$ cat src/rtl/memlcd_pkg.sv
// Shared types and default timing for the colour memory-LCD frame sequencer.
package memlcd_pkg;

    typedef enum logic [2:0] {
        IDLE,
        SETUP,
        GSP,
        BSP,
        DATA,
        GEN,
        TAIL
    } state_t;

    localparam int unsigned RGB_W         = 6;
    localparam int unsigned DEF_H_WORDS   = 88;
    localparam int unsigned DEF_V_LINES   = 176;
    localparam int unsigned DEF_CLK_DIV   = 50;
    localparam int unsigned DEF_GEN_TICKS = 2;

    // Counter width for a count that ranges over 0..n-1 (at least one bit).
    function automatic int unsigned cnt_w(input int unsigned n);
        return (n > 1) ? $clog2(n) : 1;
    endfunction

endpackage

$ cat src/rtl/memlcd_tick_gen.sv
// Timing-tick prescaler: one tick every CLK_DIV enabled cycles.
module memlcd_tick_gen
    import memlcd_pkg::*;
#(
    parameter int unsigned CLK_DIV = DEF_CLK_DIV
) (
    input  logic i_clk,
    input  logic i_reset,
    input  logic i_en,
    input  logic i_clr,
    output logic o_tick_c
);

    localparam int unsigned CW = cnt_w(CLK_DIV);

    logic [CW-1:0] count;

    always_ff @(posedge i_clk) begin
        if (i_reset || i_clr) begin
            count <= '0;
        end else if (i_en) begin
            count <= (count == CW'(CLK_DIV - 1)) ? '0 : count + CW'(1);
        end
    end

    assign o_tick_c = i_en && (count == CW'(CLK_DIV - 1));

endmodule

$ cat src/rtl/memlcd_frame_sequencer.sv
// One full panel refresh: drains the pixel FIFO and drives the memory-LCD timing pins.
module memlcd_frame_sequencer
    import memlcd_pkg::*;
#(
    parameter int unsigned H_WORDS   = DEF_H_WORDS,
    parameter int unsigned V_LINES   = DEF_V_LINES,
    parameter int unsigned CLK_DIV   = DEF_CLK_DIV,
    parameter int unsigned GEN_TICKS = DEF_GEN_TICKS
) (
    input  logic             i_clk,
    input  logic             i_reset,
    input  logic             i_start,
    input  logic [RGB_W-1:0] i_fifo_data,
    input  logic             i_fifo_empty,
    output logic             o_fifo_rd,
    output logic             o_intb,
    output logic             o_gsp,
    output logic             o_gck,
    output logic             o_gen,
    output logic             o_bsp,
    output logic             o_bck,
    output logic [RGB_W-1:0] o_rgb,
    output logic             o_busy,
    output logic             o_frame_done,
    output logic             o_underrun
);

    localparam int unsigned LW = cnt_w(V_LINES);
    localparam int unsigned WW = cnt_w(H_WORDS);
    localparam int unsigned GW = cnt_w(GEN_TICKS);

    state_t           state, state_d;
    logic [LW-1:0]    line, line_d;
    logic [WW-1:0]    word, word_d;
    logic [GW-1:0]    gen_cnt, gen_cnt_d;
    logic [RGB_W-1:0] rgb_d;
    logic             rd_d, intb_d, gsp_d, gck_d, gen_d, bsp_d, bck_d;
    logic             busy_d, done_d, underrun_d;
    logic             tick;

    memlcd_tick_gen #(
        .CLK_DIV (CLK_DIV)
    ) u_tick_gen (
        .i_clk    (i_clk),
        .i_reset  (i_reset),
        .i_en     (state != IDLE),
        .i_clr    (state == IDLE),
        .o_tick_c (tick)
    );

    // State and registered pins.
    always_ff @(posedge i_clk) begin
        if (i_reset) begin
            state        <= IDLE;
            line         <= '0;
            word         <= '0;
            gen_cnt      <= '0;
            o_rgb        <= '0;
            o_fifo_rd    <= 1'b0;
            o_intb       <= 1'b0;
            o_gsp        <= 1'b0;
            o_gck        <= 1'b0;
            o_gen        <= 1'b0;
            o_bsp        <= 1'b0;
            o_bck        <= 1'b0;
            o_busy       <= 1'b0;
            o_frame_done <= 1'b0;
            o_underrun   <= 1'b0;
        end else begin
            state        <= state_d;
            line         <= line_d;
            word         <= word_d;
            gen_cnt      <= gen_cnt_d;
            o_rgb        <= rgb_d;
            o_fifo_rd    <= rd_d;
            o_intb       <= intb_d;
            o_gsp        <= gsp_d;
            o_gck        <= gck_d;
            o_gen        <= gen_d;
            o_bsp        <= bsp_d;
            o_bck        <= bck_d;
            o_busy       <= busy_d;
            o_frame_done <= done_d;
            o_underrun   <= underrun_d;
        end
    end

    // Next-state and next-pin logic; everything except start acceptance moves on a tick.
    always_comb begin
        state_d    = state;
        line_d     = line;
        word_d     = word;
        gen_cnt_d  = gen_cnt;
        rgb_d      = o_rgb;
        rd_d       = 1'b0;
        intb_d     = o_intb;
        gsp_d      = o_gsp;
        gck_d      = o_gck;
        gen_d      = o_gen;
        bsp_d      = o_bsp;
        bck_d      = o_bck;
        busy_d     = o_busy;
        done_d     = 1'b0;
        underrun_d = o_underrun;

        unique case (state)
            IDLE: begin
                if (i_start) begin
                    state_d    = SETUP;
                    busy_d     = 1'b1;
                    intb_d     = 1'b1;
                    underrun_d = 1'b0;
                end
            end
            SETUP: begin
                if (tick) begin
                    state_d = GSP;
                    gsp_d   = 1'b1;
                end
            end
            GSP: begin
                if (tick) begin
                    gsp_d   = 1'b0;
                    gck_d   = ~o_gck;
                    line_d  = '0;
                    bsp_d   = 1'b1;
                    state_d = BSP;
                end
            end
            BSP: begin
                if (tick) begin
                    bsp_d   = 1'b0;
                    word_d  = '0;
                    state_d = DATA;
                end
            end
            DATA: begin
                if (tick) begin
                    if (!i_fifo_empty) begin
                        rgb_d = i_fifo_data;
                        bck_d = ~o_bck;
                        rd_d  = 1'b1;
                        if (word == WW'(H_WORDS - 1)) begin
                            gen_d     = 1'b1;
                            gen_cnt_d = '0;
                            state_d   = GEN;
                        end else begin
                            word_d = word + WW'(1);
                        end
                    end else begin
                        underrun_d = 1'b1;
                    end
                end
            end
            GEN: begin
                if (tick) begin
                    if (gen_cnt == GW'(GEN_TICKS - 1)) begin
                        gen_d = 1'b0;
                        gck_d = ~o_gck;
                        if (line == LW'(V_LINES - 1)) begin
                            state_d = TAIL;
                        end else begin
                            line_d  = line + LW'(1);
                            bsp_d   = 1'b1;
                            state_d = BSP;
                        end
                    end else begin
                        gen_cnt_d = gen_cnt + GW'(1);
                    end
                end
            end
            TAIL: begin
                if (tick) begin
                    intb_d  = 1'b0;
                    gck_d   = 1'b0;
                    busy_d  = 1'b0;
                    done_d  = 1'b1;
                    state_d = IDLE;
                end
            end
            default: state_d = IDLE;
        endcase
    end

endmodule

$ cat config.mk
export PLATFORM = asap7
export DESIGN_NAME = memlcd_frame_sequencer
export DESIGN_NICKNAME = d
export VERILOG_FILES = /design/src/rtl/memlcd_pkg.sv /design/src/rtl/memlcd_tick_gen.sv /design/src/rtl/memlcd_frame_sequencer.sv
export SDC_FILE = /design/constraint.sdc
export NUM_CORES = 1
export LEC_CHECK = 0
export ABC_AREA = 0
export BUFFER_PORTS_ARGS = -buffer_cell BUFx3_ASAP7_75t_R
export CORE_ASPECT_RATIO = 0.8
export CORE_MARGIN = 1
export CORE_UTILIZATION = 64
export CORNER = BC
export CTS_CLUSTER_DIAMETER = 8
export CTS_CLUSTER_SIZE = 12
export DETAILED_ROUTE_END_ITERATION = 12
export GPL_ROUTABILITY_DRIVEN = 0
export GPL_TIMING_DRIVEN = 0
export PLACE_DENSITY = 0.87
export SLEW_MARGIN = 30
export SYNTH_ARGS = -nofsm -noshare
export SYNTH_HDL_FRONTEND = slang
export SYNTH_HIERARCHICAL = 1
export SYNTH_MINIMUM_KEEP_SIZE = 0
export SYNTH_SLANG_ARGS = --single-unit
$ cat constraint.sdc
# times in ps, capacitances in fF
create_clock -name i_clk -period 660 [get_ports i_clk]
set_input_delay 33 -clock i_clk [delete_from_list [all_inputs] [get_ports i_clk]]
set_output_delay 33 -clock i_clk [all_outputs]
set_load 2 [all_outputs]
==> Yosys cells after proc, flatten, opt, wreduce, memory -nomap -nowiden <==
Cells that the tools add are included.
{ "word_totals": {"out_inout_bits": 16, "in_bits": 10, "ff_bits": 40} }
{ "classes": {"reduce_logical": 25, "bitwise_logic": 6, "n_mux": 54, "n_addsub": 4, "eq_ne": 22} }
{ "ops": {"columns": ["cell", "count"], "rows": [
  ["$mux W3", 11],
  ["$mux W8", 4],
  ["$mux W7", 4],
  ["$ne A2 B2 Y1 const B", 13],
  ["$mux W1", 24],
  ["$pmux W3 S7", 1],
  ["$reduce_and A5 Y1", 4],
  ["$pmux W8 S2", 1],
  ["$pmux W7 S2", 1],
  ["$reduce_and A6 Y1", 2],
  ["$reduce_bool A2 Y1", 6],
  ["$pmux W1 S2", 5],
  ["$reduce_and A10 Y1", 1],
  ["$eq A3 B3 Y1 const B", 3],
  ["$reduce_and A3 Y1", 3],
  ["$reduce_bool A3 Y1", 3],
  ["$add A8 B1 Y8 const B", 1],
  ["$eq A8 B8 Y1 const B", 1],
  ["$add A7 B1 Y7 const B", 1],
  ["$eq A7 B7 Y1 const B", 1],
  ["$add A6 B1 Y6 const B", 1],
  ["$eq A3 B2 Y1 const B", 2],
  ["$eq A6 B6 Y1 const B", 1],
  ["$mux W6", 1],
  ["10 further kinds", 16]
]} }

==> Longest topological paths before layout <==
Gate-level depths: netlist (run 1).
{ "depth": {"word_depth": 5, "depth_mapped": 11, "mapped_depth_nobuf": 9} }

==> Hierarchy <==
Netlist (run 1), hierarchy kept.
{ "by_module_without_submodules": {"columns": ["mod", "area_each_um2", "n_inst", "cells_each", "seq_area_each_um2"], "rows": [
  ["memlcd_frame_sequencer", 29.510, 1, 244, 9.914],
  ["memlcd_tick_gen", 4.491, 1, 32, 1.750]
]} }

==> Worst setup path after synthesis (run 1) <==
Ideal clock, no wire load.
{ "synth_path": {"path_type": "register to register", "start": "register state[2]", "end": "register state[0]", "period_less_slack_ps": 299.6, "path_buffers": 3, "path_stages_with_launch": 12, "t_arrival_ps": 284.4, "setup_slack_ps": 360.4, "required_ps": 644.8, "cell_sequence": "DFFHQNx1 > BUFx2 > BUFx2 > AND3x1 > INVx1 > AND4x2 > AND2x2 > BUFx2 > AO211x2 > AO21x1 > OA211x2 > OA211x2"} }
{ "synth_between": {"elab_chain_len": 4, "elab_cells_between_ends": 21, "cone_classes": "eq/ne (16); mux (1); reduce/logical (4)"} }
{ "synth_rtl": {"columns": ["element", "line", "text"], "rows": [
  ["start, declared", "memlcd_frame_sequencer.sv:32", "state_t state, state_d;"],
  ["start signal, assigned", "memlcd_frame_sequencer.sv:70", "state <= state_d;"],
  ["$reduce_bool A3 Y1 (*)", "memlcd_frame_sequencer.sv:46", ".i_en (state != IDLE),"],
  ["$logic_and A1 B1 Y1 (*)", "memlcd_tick_gen.sv:26", "assign o_tick_c = i_en && (count == CW'(CLK_DIV - 1));"],
  ["via tick", "memlcd_frame_sequencer.sv:39", "logic tick;"],
  ["$ne A2 B2 Y1 (no line)", null, null],
  ["$reduce_and A10 Y1 (no line) (*)", null, null]
]} }
Mark *: on every way through the listed nets, which the timed path passes. The rest lies on a longest branch.
A chain may end at the register's enable or synchronous reset.

==> Worst setup path in the final report (run 1) <==
Same ends and word-level chain as after synthesis.

==> qor.yml, run 1 <==
status: "complete, no violations"
p_per_area_nw_per_um2: 5000
cap_violations: 0
yosys.area_share.simple_pct: 29.0
fin_crit_sh_pct: 49.4
cts_root_buf: "BUFx2"
synth_comb_area_leader: "simple AND/OR/NAND/NOR gates"
synth_flop_cell: "DFFHQNx1"
min-delay-path-class: "in -> reg"
drt-wirelength-per-cell_um: 1.73
finalClockSkew_ps: 4.69
startpoint: "state[2]"
crit_type: "reg -> reg"
setup_violations: 0
grt_first_pass_wirelength_um: 1030
ys_seq_area_share_pct: 34.3
ys_ff_latch: 40
crit_fanout: 10
grt_usage_pct: 9.38
synthesis.instances: 276
max_freq_ghz: 3.07
cts_tree: "built"
crit_required_ps: 692
synth_area_um2: 34.0
cp.arrival_ps: 358
cts.htree.levels: 2
cts_resized: 0
dr.pass1.iters: 4
ys_types: 41
postCtsSetupRepairBufs: 0
grt_max_degree: 14
die_area_um2: 86.5
synth.top_cell.area_share_pct: 34.3
coreArea_um2: 50.3
finalMaxSlewViolations: 0
die_w_um: 10.1
reg2reg_setup_slack_ps: 334
synthTopCellsByCount: "INVx1, DFFHQNx1, BUFx2, OA211x2, AND3x1"
hold_slack_ps: 8.96
io_pins: 26
cts.path.max_buffers: 2
start_kind: "flop"
yosys.area.top_type: "DFFHQNx1"
fin_crit_ps: 326
reg2reg_from: "state[2]"
num_rows: 23
port_buffers: 25
cp-end-kind: "flop"
tns_ps: 0
final_nets: 318
ant_nets: 0
synth_compound_area_share_pct: 25.8
hpwl_um: 450
ys_top_cells_by_area: "DFFHQNx1, INVx1, OA211x2"
ir_drop_uv: 3060
dpl_worst_slack_ps: 340
insertion_delay_ps: 42
layout_setup_ws_ps: 334
synth.avg_cell_area_um2: 0.123
clk_pin_slew_ps: 29
vias: 2581
postLayoutCoreUtil_pct: 77.3
tightest_slew_ps: 52.8
cts_made_buffers: 5
synthXorXnorAreaFrac_pct: 1.46
wl_um: 615
hold_start: "i_fifo_data[2]"
rsz0062_at_grt: "false"
syn_to_final_growth_pct: 14.4
cts_sinks: 40
synth_warnings: 33
n_antenna_cell: 0
yosysMostFrequentCell: "INVx1"
grt_pass1_vias: 2355
synth-adder-area-share_pct: 0
hold_violations: 0
gr-total-overflow: 0
slew_headroom_pct: 83.5
viasPerCell: 7.27
die_y_um: 8.52
drtIter0Drc: 48
dp.cells: 347
synth_nets: 286
finalNonFillerCells: 355
async_flop_share_pct: 0
drive_above_1_share_pct: 35.6
p_leak_nw: 25.1
cts_hold_buf: 0
initial_core_util_pct: 67.6
drcViolationCount: 0
registers in the layout (all words and copies together) (netlist names):
register and cells:
o_busy 1, o_bsp 1, o_fifo_rd 1, o_bck 1, o_gsp 1, u_tick_gen/count 6
state 3, word 7, o_gen 1, o_rgb 6, o_frame_done 1, o_underrun 1
gen_cnt 1, o_gck 1, line 8
report_power, final:
group,leakage [nW],total (mW),switching [mW],internal [mW]
Combinational,17.3,0.0140,0.00813,0.00586
Clock,1.22,0.0876,0.0334,0.0542
Sequential,6.59,0.0929,0.000846,0.0920
Total,25.1,0.194,0.0424,0.152
worst max-delay path, cell delays in order, from the launching register on:
cell,delay (ps)
DFFHQNx1,38
BUFx2,23
BUFx2,29
AND3x1,25
INVx1,23
AND4x2,32
AND2x2,20
BUFx2,27
AO211x2,27
AO21x1,26
OA211x2,24
OA211x2,19
per-stage QoR:
| stage | area [um^2] | power [mW] |
|---|---|---|
| floorplan | 34.0 | 0.107 |
| global placement | 37.5 | 0.110 |
| detailed placement | 37.5 | 0.110 |
| CTS | 38.9 | 0.195 |
| global route | 38.9 | 0.198 |
| finish | 38.9 | 0.194 |
area by class of cell:
class / instances / area (um^2)
multi-input cells: 176 / 19.1
flip-flops and latches: 40 / 11.7
fillers: 250 / 11.4
repair buffers: 25 / 2.19
inverters: 44 / 1.97
clock buffers: 8 / 1.36
well taps: 46 / 1.34
plain buffers: 16 / 1.24
path summary, 6_finish.rpt:
kind	endpoint	cells past startpoint
setup reg to reg	state[0]	11
hold / removal	o_rgb[2]	2
setup / recovery	state[0]	11
hold reg to reg	word[6]	1
logic make-up (layout without fill, tap and decap cells):
kind of cell,count (synthesis),count (layout)
xor gates and xnor gates,3,3
and+or+nand+nor,101,101
AOI/OAI and AO/OA,72,72
DFF,40,40
buffers and inverters,60,93
layout by cell type (no fill, tap or decap), drive strengths merged, types with 2 or more instances in the layout:
cell type | synthesis | layout
OR5 | 7 | 7
XNOR2 | 2 | 2
OA21 | 12 | 12
AO32 | 2 | 2
AO31 | 2 | 2
OR2 | 8 | 8
DFFHQN | 40 | 40
NOR3 | 2 | 2
NOR2 | 13 | 13
OA211 | 15 | 15
AOI211 | 4 | 4
AO21 | 12 | 12
BUF | 16 | 49
NAND2 | 13 | 13
AOI221 | 2 | 2
INV | 44 | 44
OR4 | 5 | 5
AND4 | 3 | 3
OR3 | 15 | 15
AND5 | 4 | 4
AO22 | 2 | 2
OAI21 | 9 | 9
AOI21 | 8 | 8
AO221 | 2 | 2
AND3 | 16 | 16
NAND3 | 3 | 3
AND2 | 12 | 12
per-layer routing:
layer  wire (um)  track usage (%)  vias up
M7             0                0        -
M6             0                0        0
M5            15             2.70        0
M4            75             2.84       17
M3           281             17.7      196
M2           243             22.5     1344
M1             -                -     1024
(Power assumes the default switching activity.)
==> run 2: changes to the inputs <==
- ABC_AREA: 0 -> 1
- CORE_UTILIZATION: 64 -> 60
- PLACE_DENSITY: 0.87 -> 0.82
- clock period: 660 -> 330 ps (I/O delays scaled with it)
==> qor.yml, run 2 <==
dr_wl_m4_um: 33
gr-total-overflow: 0
dpl_worst_slack_ps: 2.67
layout_common_cells: "INVx1, DFFHQNx1, NAND2x1"
wl_m3_um: 293
layout_setup_ws_ps: 14.0
dr.pass1.iters: 3
ys_ff_latch: 40
start_kind: "flop"
grt_first_pass_wirelength_um: 1050
die_y_um: 9.15
crit_end: "state[1]"
placed_area_um2: 42.0
port_buffers: 25
ys_top_cells_by_area: "DFFHQNx1, AOI21x1, NAND2x1"
drcViolationCount: 0
initial_core_util_pct: 61.3
hpwl_um: 478
min_delay_path_depth: 3
synth_warnings: 33
slew_headroom_pct: 79.3
p_clk_share_pct: 24.1
cts_root_buf: "BUFx2"
reg2reg_to: "state[1]"
total_power_mw: 0.548
synth_nets: 327
hold_slack_ps: 2.32
synthTopCellsByCount: "INVx1, DFFHQNx1, NAND2x1"
syn_to_final_growth_pct: 13.5
fin_crit_ps: 316
final_nets: 366
p_per_area_nw_per_um2: 12600
ys_types: 27
layout_commonest_cell: "INVx1"
finalMaxSlewViolations: 0
grt_pass1_vias: 2470
status: "complete, no violations"
die_w_um: 10.9
cts_sinks: 40
fin_crit_sh_pct: 95.8
synth_flop_cell: "DFFHQNx1"
grt_max_degree: 13
yosysMostFrequentCell: "INVx1"
io_pins: 26
crit_fanout: 9
crit_required_ps: 362
cts.path.max_buffers: 2
synth_area_um2: 38.3
p_leak_nw: 28.1
tightest_slew_ps: 66.2
crit_type: "reg -> reg"
max_freq_ghz: 3.16
ir_drop_uv: 4010
hold_violations: 0
cts.htree.levels: 2
cp.arrival_ps: 348
insertion_delay_ps: 41
cap_violations: 0
wl_um: 603
drive_above_1_share_pct: 32.5
top_register: "line"
clk_pin_slew_ps: 28
fillCellCount: 334
setup_violations: 0
power.internal_mw: 0.338
reg2reg_from: "state[2]"
n_antenna_cell: 0
tns_ps: 0
finalNonFillerCells: 409
yosys.area.top_type: "DFFHQNx1"
pwr-share-seq_pct: 37.6
ant_nets: 0
coreArea_um2: 62.5
min-delay-path-class: "in -> reg"
startpoint: "state[2]"
largest_reg_flops: 8
finalClockSkew_ps: 3.97
p_sw_mw: 0.210
drtIter0Drc: 48
cts_made_buffers: 5
synthesis.instances: 317
synth.avg_cell_area_um2: 0.121
largest_registers: "line x8, word x7"
design_area_um2: 43.5
cp-end-kind: "flop"
wl_m2_um: 254
viasPerCell: 6.22
synth.top_cell.area_share_pct: 30.4
async_flop_share_pct: 0
dp.cells: 394
vias: 2546
rsz0062_at_grt: "false"
num_rows: 26
reg2reg_setup_slack_ps: 14
die_area_um2: 100
p_sw_share_pct: 38.3
ys_seq_area_share_pct: 30.4
drt-wirelength-per-cell_um: 1.47
cts_tree: "built"
timing.reg2reg.worst_path_depth: 14
postLayoutCoreUtil_pct: 69.6
postCtsSetupRepairBufs: 0
power_frac_comb_pct: 38.3
grt_usage_pct: 7.90
[run 2: cell count changes after synthesis, sizes merged, moves of 8 or more]
| cell | change |
|---|---|
| NOR2 | +28 |
| OR3 | -14 |
| OA21 | +12 |
| INV | +14 |
| OA211 | -15 |
| AOI21 | +24 |
| NAND2 | +31 |
| NAND3 | +8 |
[run 2: area by class of cell]
type / count / area [um^2] / area share [%]
Multi-Input combinational cell: 210 / 22.8 / 52.5
Sequential cell: 40 / 11.7 / 26.8
Inverter: 58 / 2.87 / 6.60
Timing Repair Buffer: 32 / 2.70 / 6.20
Tap cell: 52 / 1.52 / 3.48
Buffer: 9 / 0.991 / 2.28
Clock buffer: 8 / 0.948 / 2.18
[run 2: worst min path at each step]
stage	startpoint	slack, ps	endpoint
2_1_floorplan	i_reset	28	state[0]
3_3_place_gp	o_bck	42	o_bck
3_5_place_dp	o_bck	42	o_bck
4_1_cts	i_fifo_empty	2	o_underrun
5_1_grt	i_fifo_empty	0.6	o_underrun
6_report	i_fifo_empty	2	o_underrun
[run 2: power groups by stage]
stage               sequential, mW  combinational (mW)  clock [mW]
finish                       0.206               0.210       0.132
global route                 0.207               0.217       0.138
CTS                          0.206               0.209       0.133
detailed placement           0.214               0.206           0
global placement             0.213               0.204           0
floorplan                    0.213               0.184           0
[run 2: routing by layer]
layer	up-vias	share of wire (%)	GRT usage, %
M1	1072	-	-
M2	1361	42	18.2
M3	84	49	15.2
M4	29	5.5	2.59
M5	0	3.6	2.44
M6	0	0	0
M7	-	0	0
[run 2: timing repair]
item,4_1_cts,5_1_grt
endpoints found under the hold margin,7,0
endpoints found under the setup margin,0,9
resized for setup,0,1
hold buffers,7,0
[run 2: cells by family (layout without fill, tap and decap cells)]
family,Yosys count,count (layout),share of synthesized area (%)
AND/OR/NAND/NOR,122,122,34.1
flip-flops,40,40,30.4
XOR/XNOR,4,4,1.67
buffers and inverters,67,107,10.0
AO/OA/AOI/OAI,84,84,23.7
[run 2: critical path, stage by stage (launching register included)]
cell and delay [ps]:
DFFHQNx1 47, BUFx12f 17, INVx2 15, NOR2x1 26, INVx2 22, NAND3x1 22, NOR2x1 12, BUFx2 27
INVx1 28, OAI21x1 14, INVx1 11, AOI21x1 16, INVx1 23, OAI21x1 10, AOI21x1 9
==> run 3: changes to the inputs <==
- CELL_PAD_IN_SITES_DETAIL_PLACEMENT: unset -> 0
- CELL_PAD_IN_SITES_GLOBAL_PLACEMENT: unset -> 1
- CORE_ASPECT_RATIO: 0.8 -> 1.25
- CORE_UTILIZATION: 60 -> 47
- HOLD_SLACK_MARGIN: unset -> 3.0
- PLACE_DENSITY: 0.82 -> unset
- PLACE_DENSITY_LB_ADDON: unset -> 0.1
==> qor.yml, run 3 (same netlist as run 2, synthesis figures left out) <==
path_delay_family: "buffers and inverters"
setup_violations: 0
grt_first_pass_wirelength_um: 1090
layout_common_cells: "INVx1, DFFHQNx1, NAND2x1"
largest_reg_flops: 8
cts_root_buf: "BUFx2"
n_antenna_cell: 0
largest_registers: "line x8, word x7"
syn_to_final_growth_pct: 14.5
rsz0062_at_grt: "false"
start_kind: "flop"
dr.pass1.iters: 2
fillCellCount: 471
layout_commonest_cell: "INVx1"
wl_m3_um: 321
cts.htree.levels: 2
tns_ps: 0
drtIter0Drc: 53
dr_wl_m4_um: 30
wl_m2_um: 252
grt_usage_pct: 6.96
port_buffers: 25
die_area_um2: 122
cts_sinks: 40
ir_drop_uv: 2670
drt-wirelength-per-cell_um: 1.44
status: "complete, no violations"
critPathSlowestCell: "DFFHQNx1"
total_power_mw: 0.511
initial_core_util_pct: 47.7
top_register: "line"
hold_violations: 0
grt_max_degree: 12
vias: 2446
cp_slowest_stage_delay_ps: 48
viasPerCell: 5.66
cpMostUsedCell: "INVx1"
slew_headroom_pct: 78.7
fin_crit_ps: 316
cp.arrival_ps: 349
max_freq_ghz: 3.16
hpwl_um: 481
die_w_um: 10.1
cts.path.max_buffers: 2
wl_um: 622
num_rows: 37
clk_pin_slew_ps: 29
gr-total-overflow: 0
io_pins: 26
fin_crit_sh_pct: 95.8
crit_fanout: 9
postCtsSetupRepairBufs: 0
cap_violations: 0
ant_nets: 0
p_leak_nw: 27.8
grt_pass1_vias: 2483
min-delay-path-class: "in -> reg"
final_nets: 367
cts_tree: "built"
crit_required_ps: 362
die_y_um: 12.1
finalMaxSlewViolations: 0
cp-end-kind: "flop"
insertion_delay_ps: 41
drive_above_1_share_pct: 32.7
cp_num_buf_inv: 7
coreArea_um2: 80.4
crit_type: "reg -> reg"
tightest_slew_ps: 68.1
crit_chain: "BUFx12f, INVx2, NOR2x1, INVx2, NAND3x1, NOR2x1, BUFx2, INVx1, OAI21x1, INVx1, AOI21x1, INVx1, OAI21x1, AOI21x1"
p_per_area_nw_per_um2: 11600
cts_made_buffers: 5
finalClockSkew_ps: 3.87
drcViolationCount: 0
## run 3: changes by cell type in the layout (fill, tap and decap cells not counted)
cell,change
BUFx2,+3
BUFx12,-2
## run 3: cell type report
type,instances,area [um^2],share of cell area [%]
Sequential cell,40,11.7,26.6
Inverter,58,2.87,6.54
Multi-Input combinational cell,210,22.8,52.0
Clock buffer,8,0.627,1.43
Timing Repair Buffer,33,2.77,6.31
Tap cell,74,2.16,4.91
Buffer,9,0.991,2.26
## run 3: path summary, 6_finish.rpt
path	startpoint	end	cells after the start	slack, ps
setup / recovery	state[2]	state[2]	14	14
hold / removal	i_fifo_data[4]	o_rgb[4]	4	10
hold reg to reg	o_bck	o_bck	1	43
setup reg to reg	state[2]	state[2]	14	14
## run 3: timing repair
| action | 4_1_cts | 5_1_grt |
|---|---|---|
| resized for setup | 1 | 0 |
| setup endpoints to repair | 1 | 0 |
| hold buffers | 8 | 0 |
| endpoints found under the hold margin | 11 | 0 |
## run 3: layer usage
metal	part of all wire [%]	global-route usage [%]	vias to the layer above
M7	0	0	-
M2	41	14.4	1293
M3	52	14.5	63
M4	4.8	2.54	16
M6	0	0	0
M5	2.7	2.27	0
M1	-	-	1074
## run 3: worst register-to-register path, stage by stage (launching register included)
cell and delay (ps):
DFFHQNx1 48, BUFx12f 18, INVx2 16, NOR2x1 28
INVx2 23, NAND3x1 22, NOR2x1 12, BUFx2 27
INVx1 29, OAI21x1 14, INVx1 11, AOI21x1 16
INVx1 24, OAI21x1 10, AOI21x1 9
## run 3: per-stage QoR
stage	utilization (%)	instance area (um^2)	hold slack, ps	worst slack, ps	cells
after floorplan	-	38.3	28.2	29.1	317
after global placement	53.1	42.7	42.0	1.24	416
after detailed placement	53.1	42.7	41.8	0.703	416
after CTS	54.6	43.9	8.64	13.1	432
after global routing	54.6	43.9	6.99	0.976	432
final	54.6	43.9	9.66	13.7	432
## run 3: power by group
part	leakage [nW]	switching, mW	internal [mW]	total, mW
registers	6.59	0.0106	0.196	0.206
clock network	0.391	0.0619	0.0354	0.0973
logic	20.8	0.134	0.0740	0.208
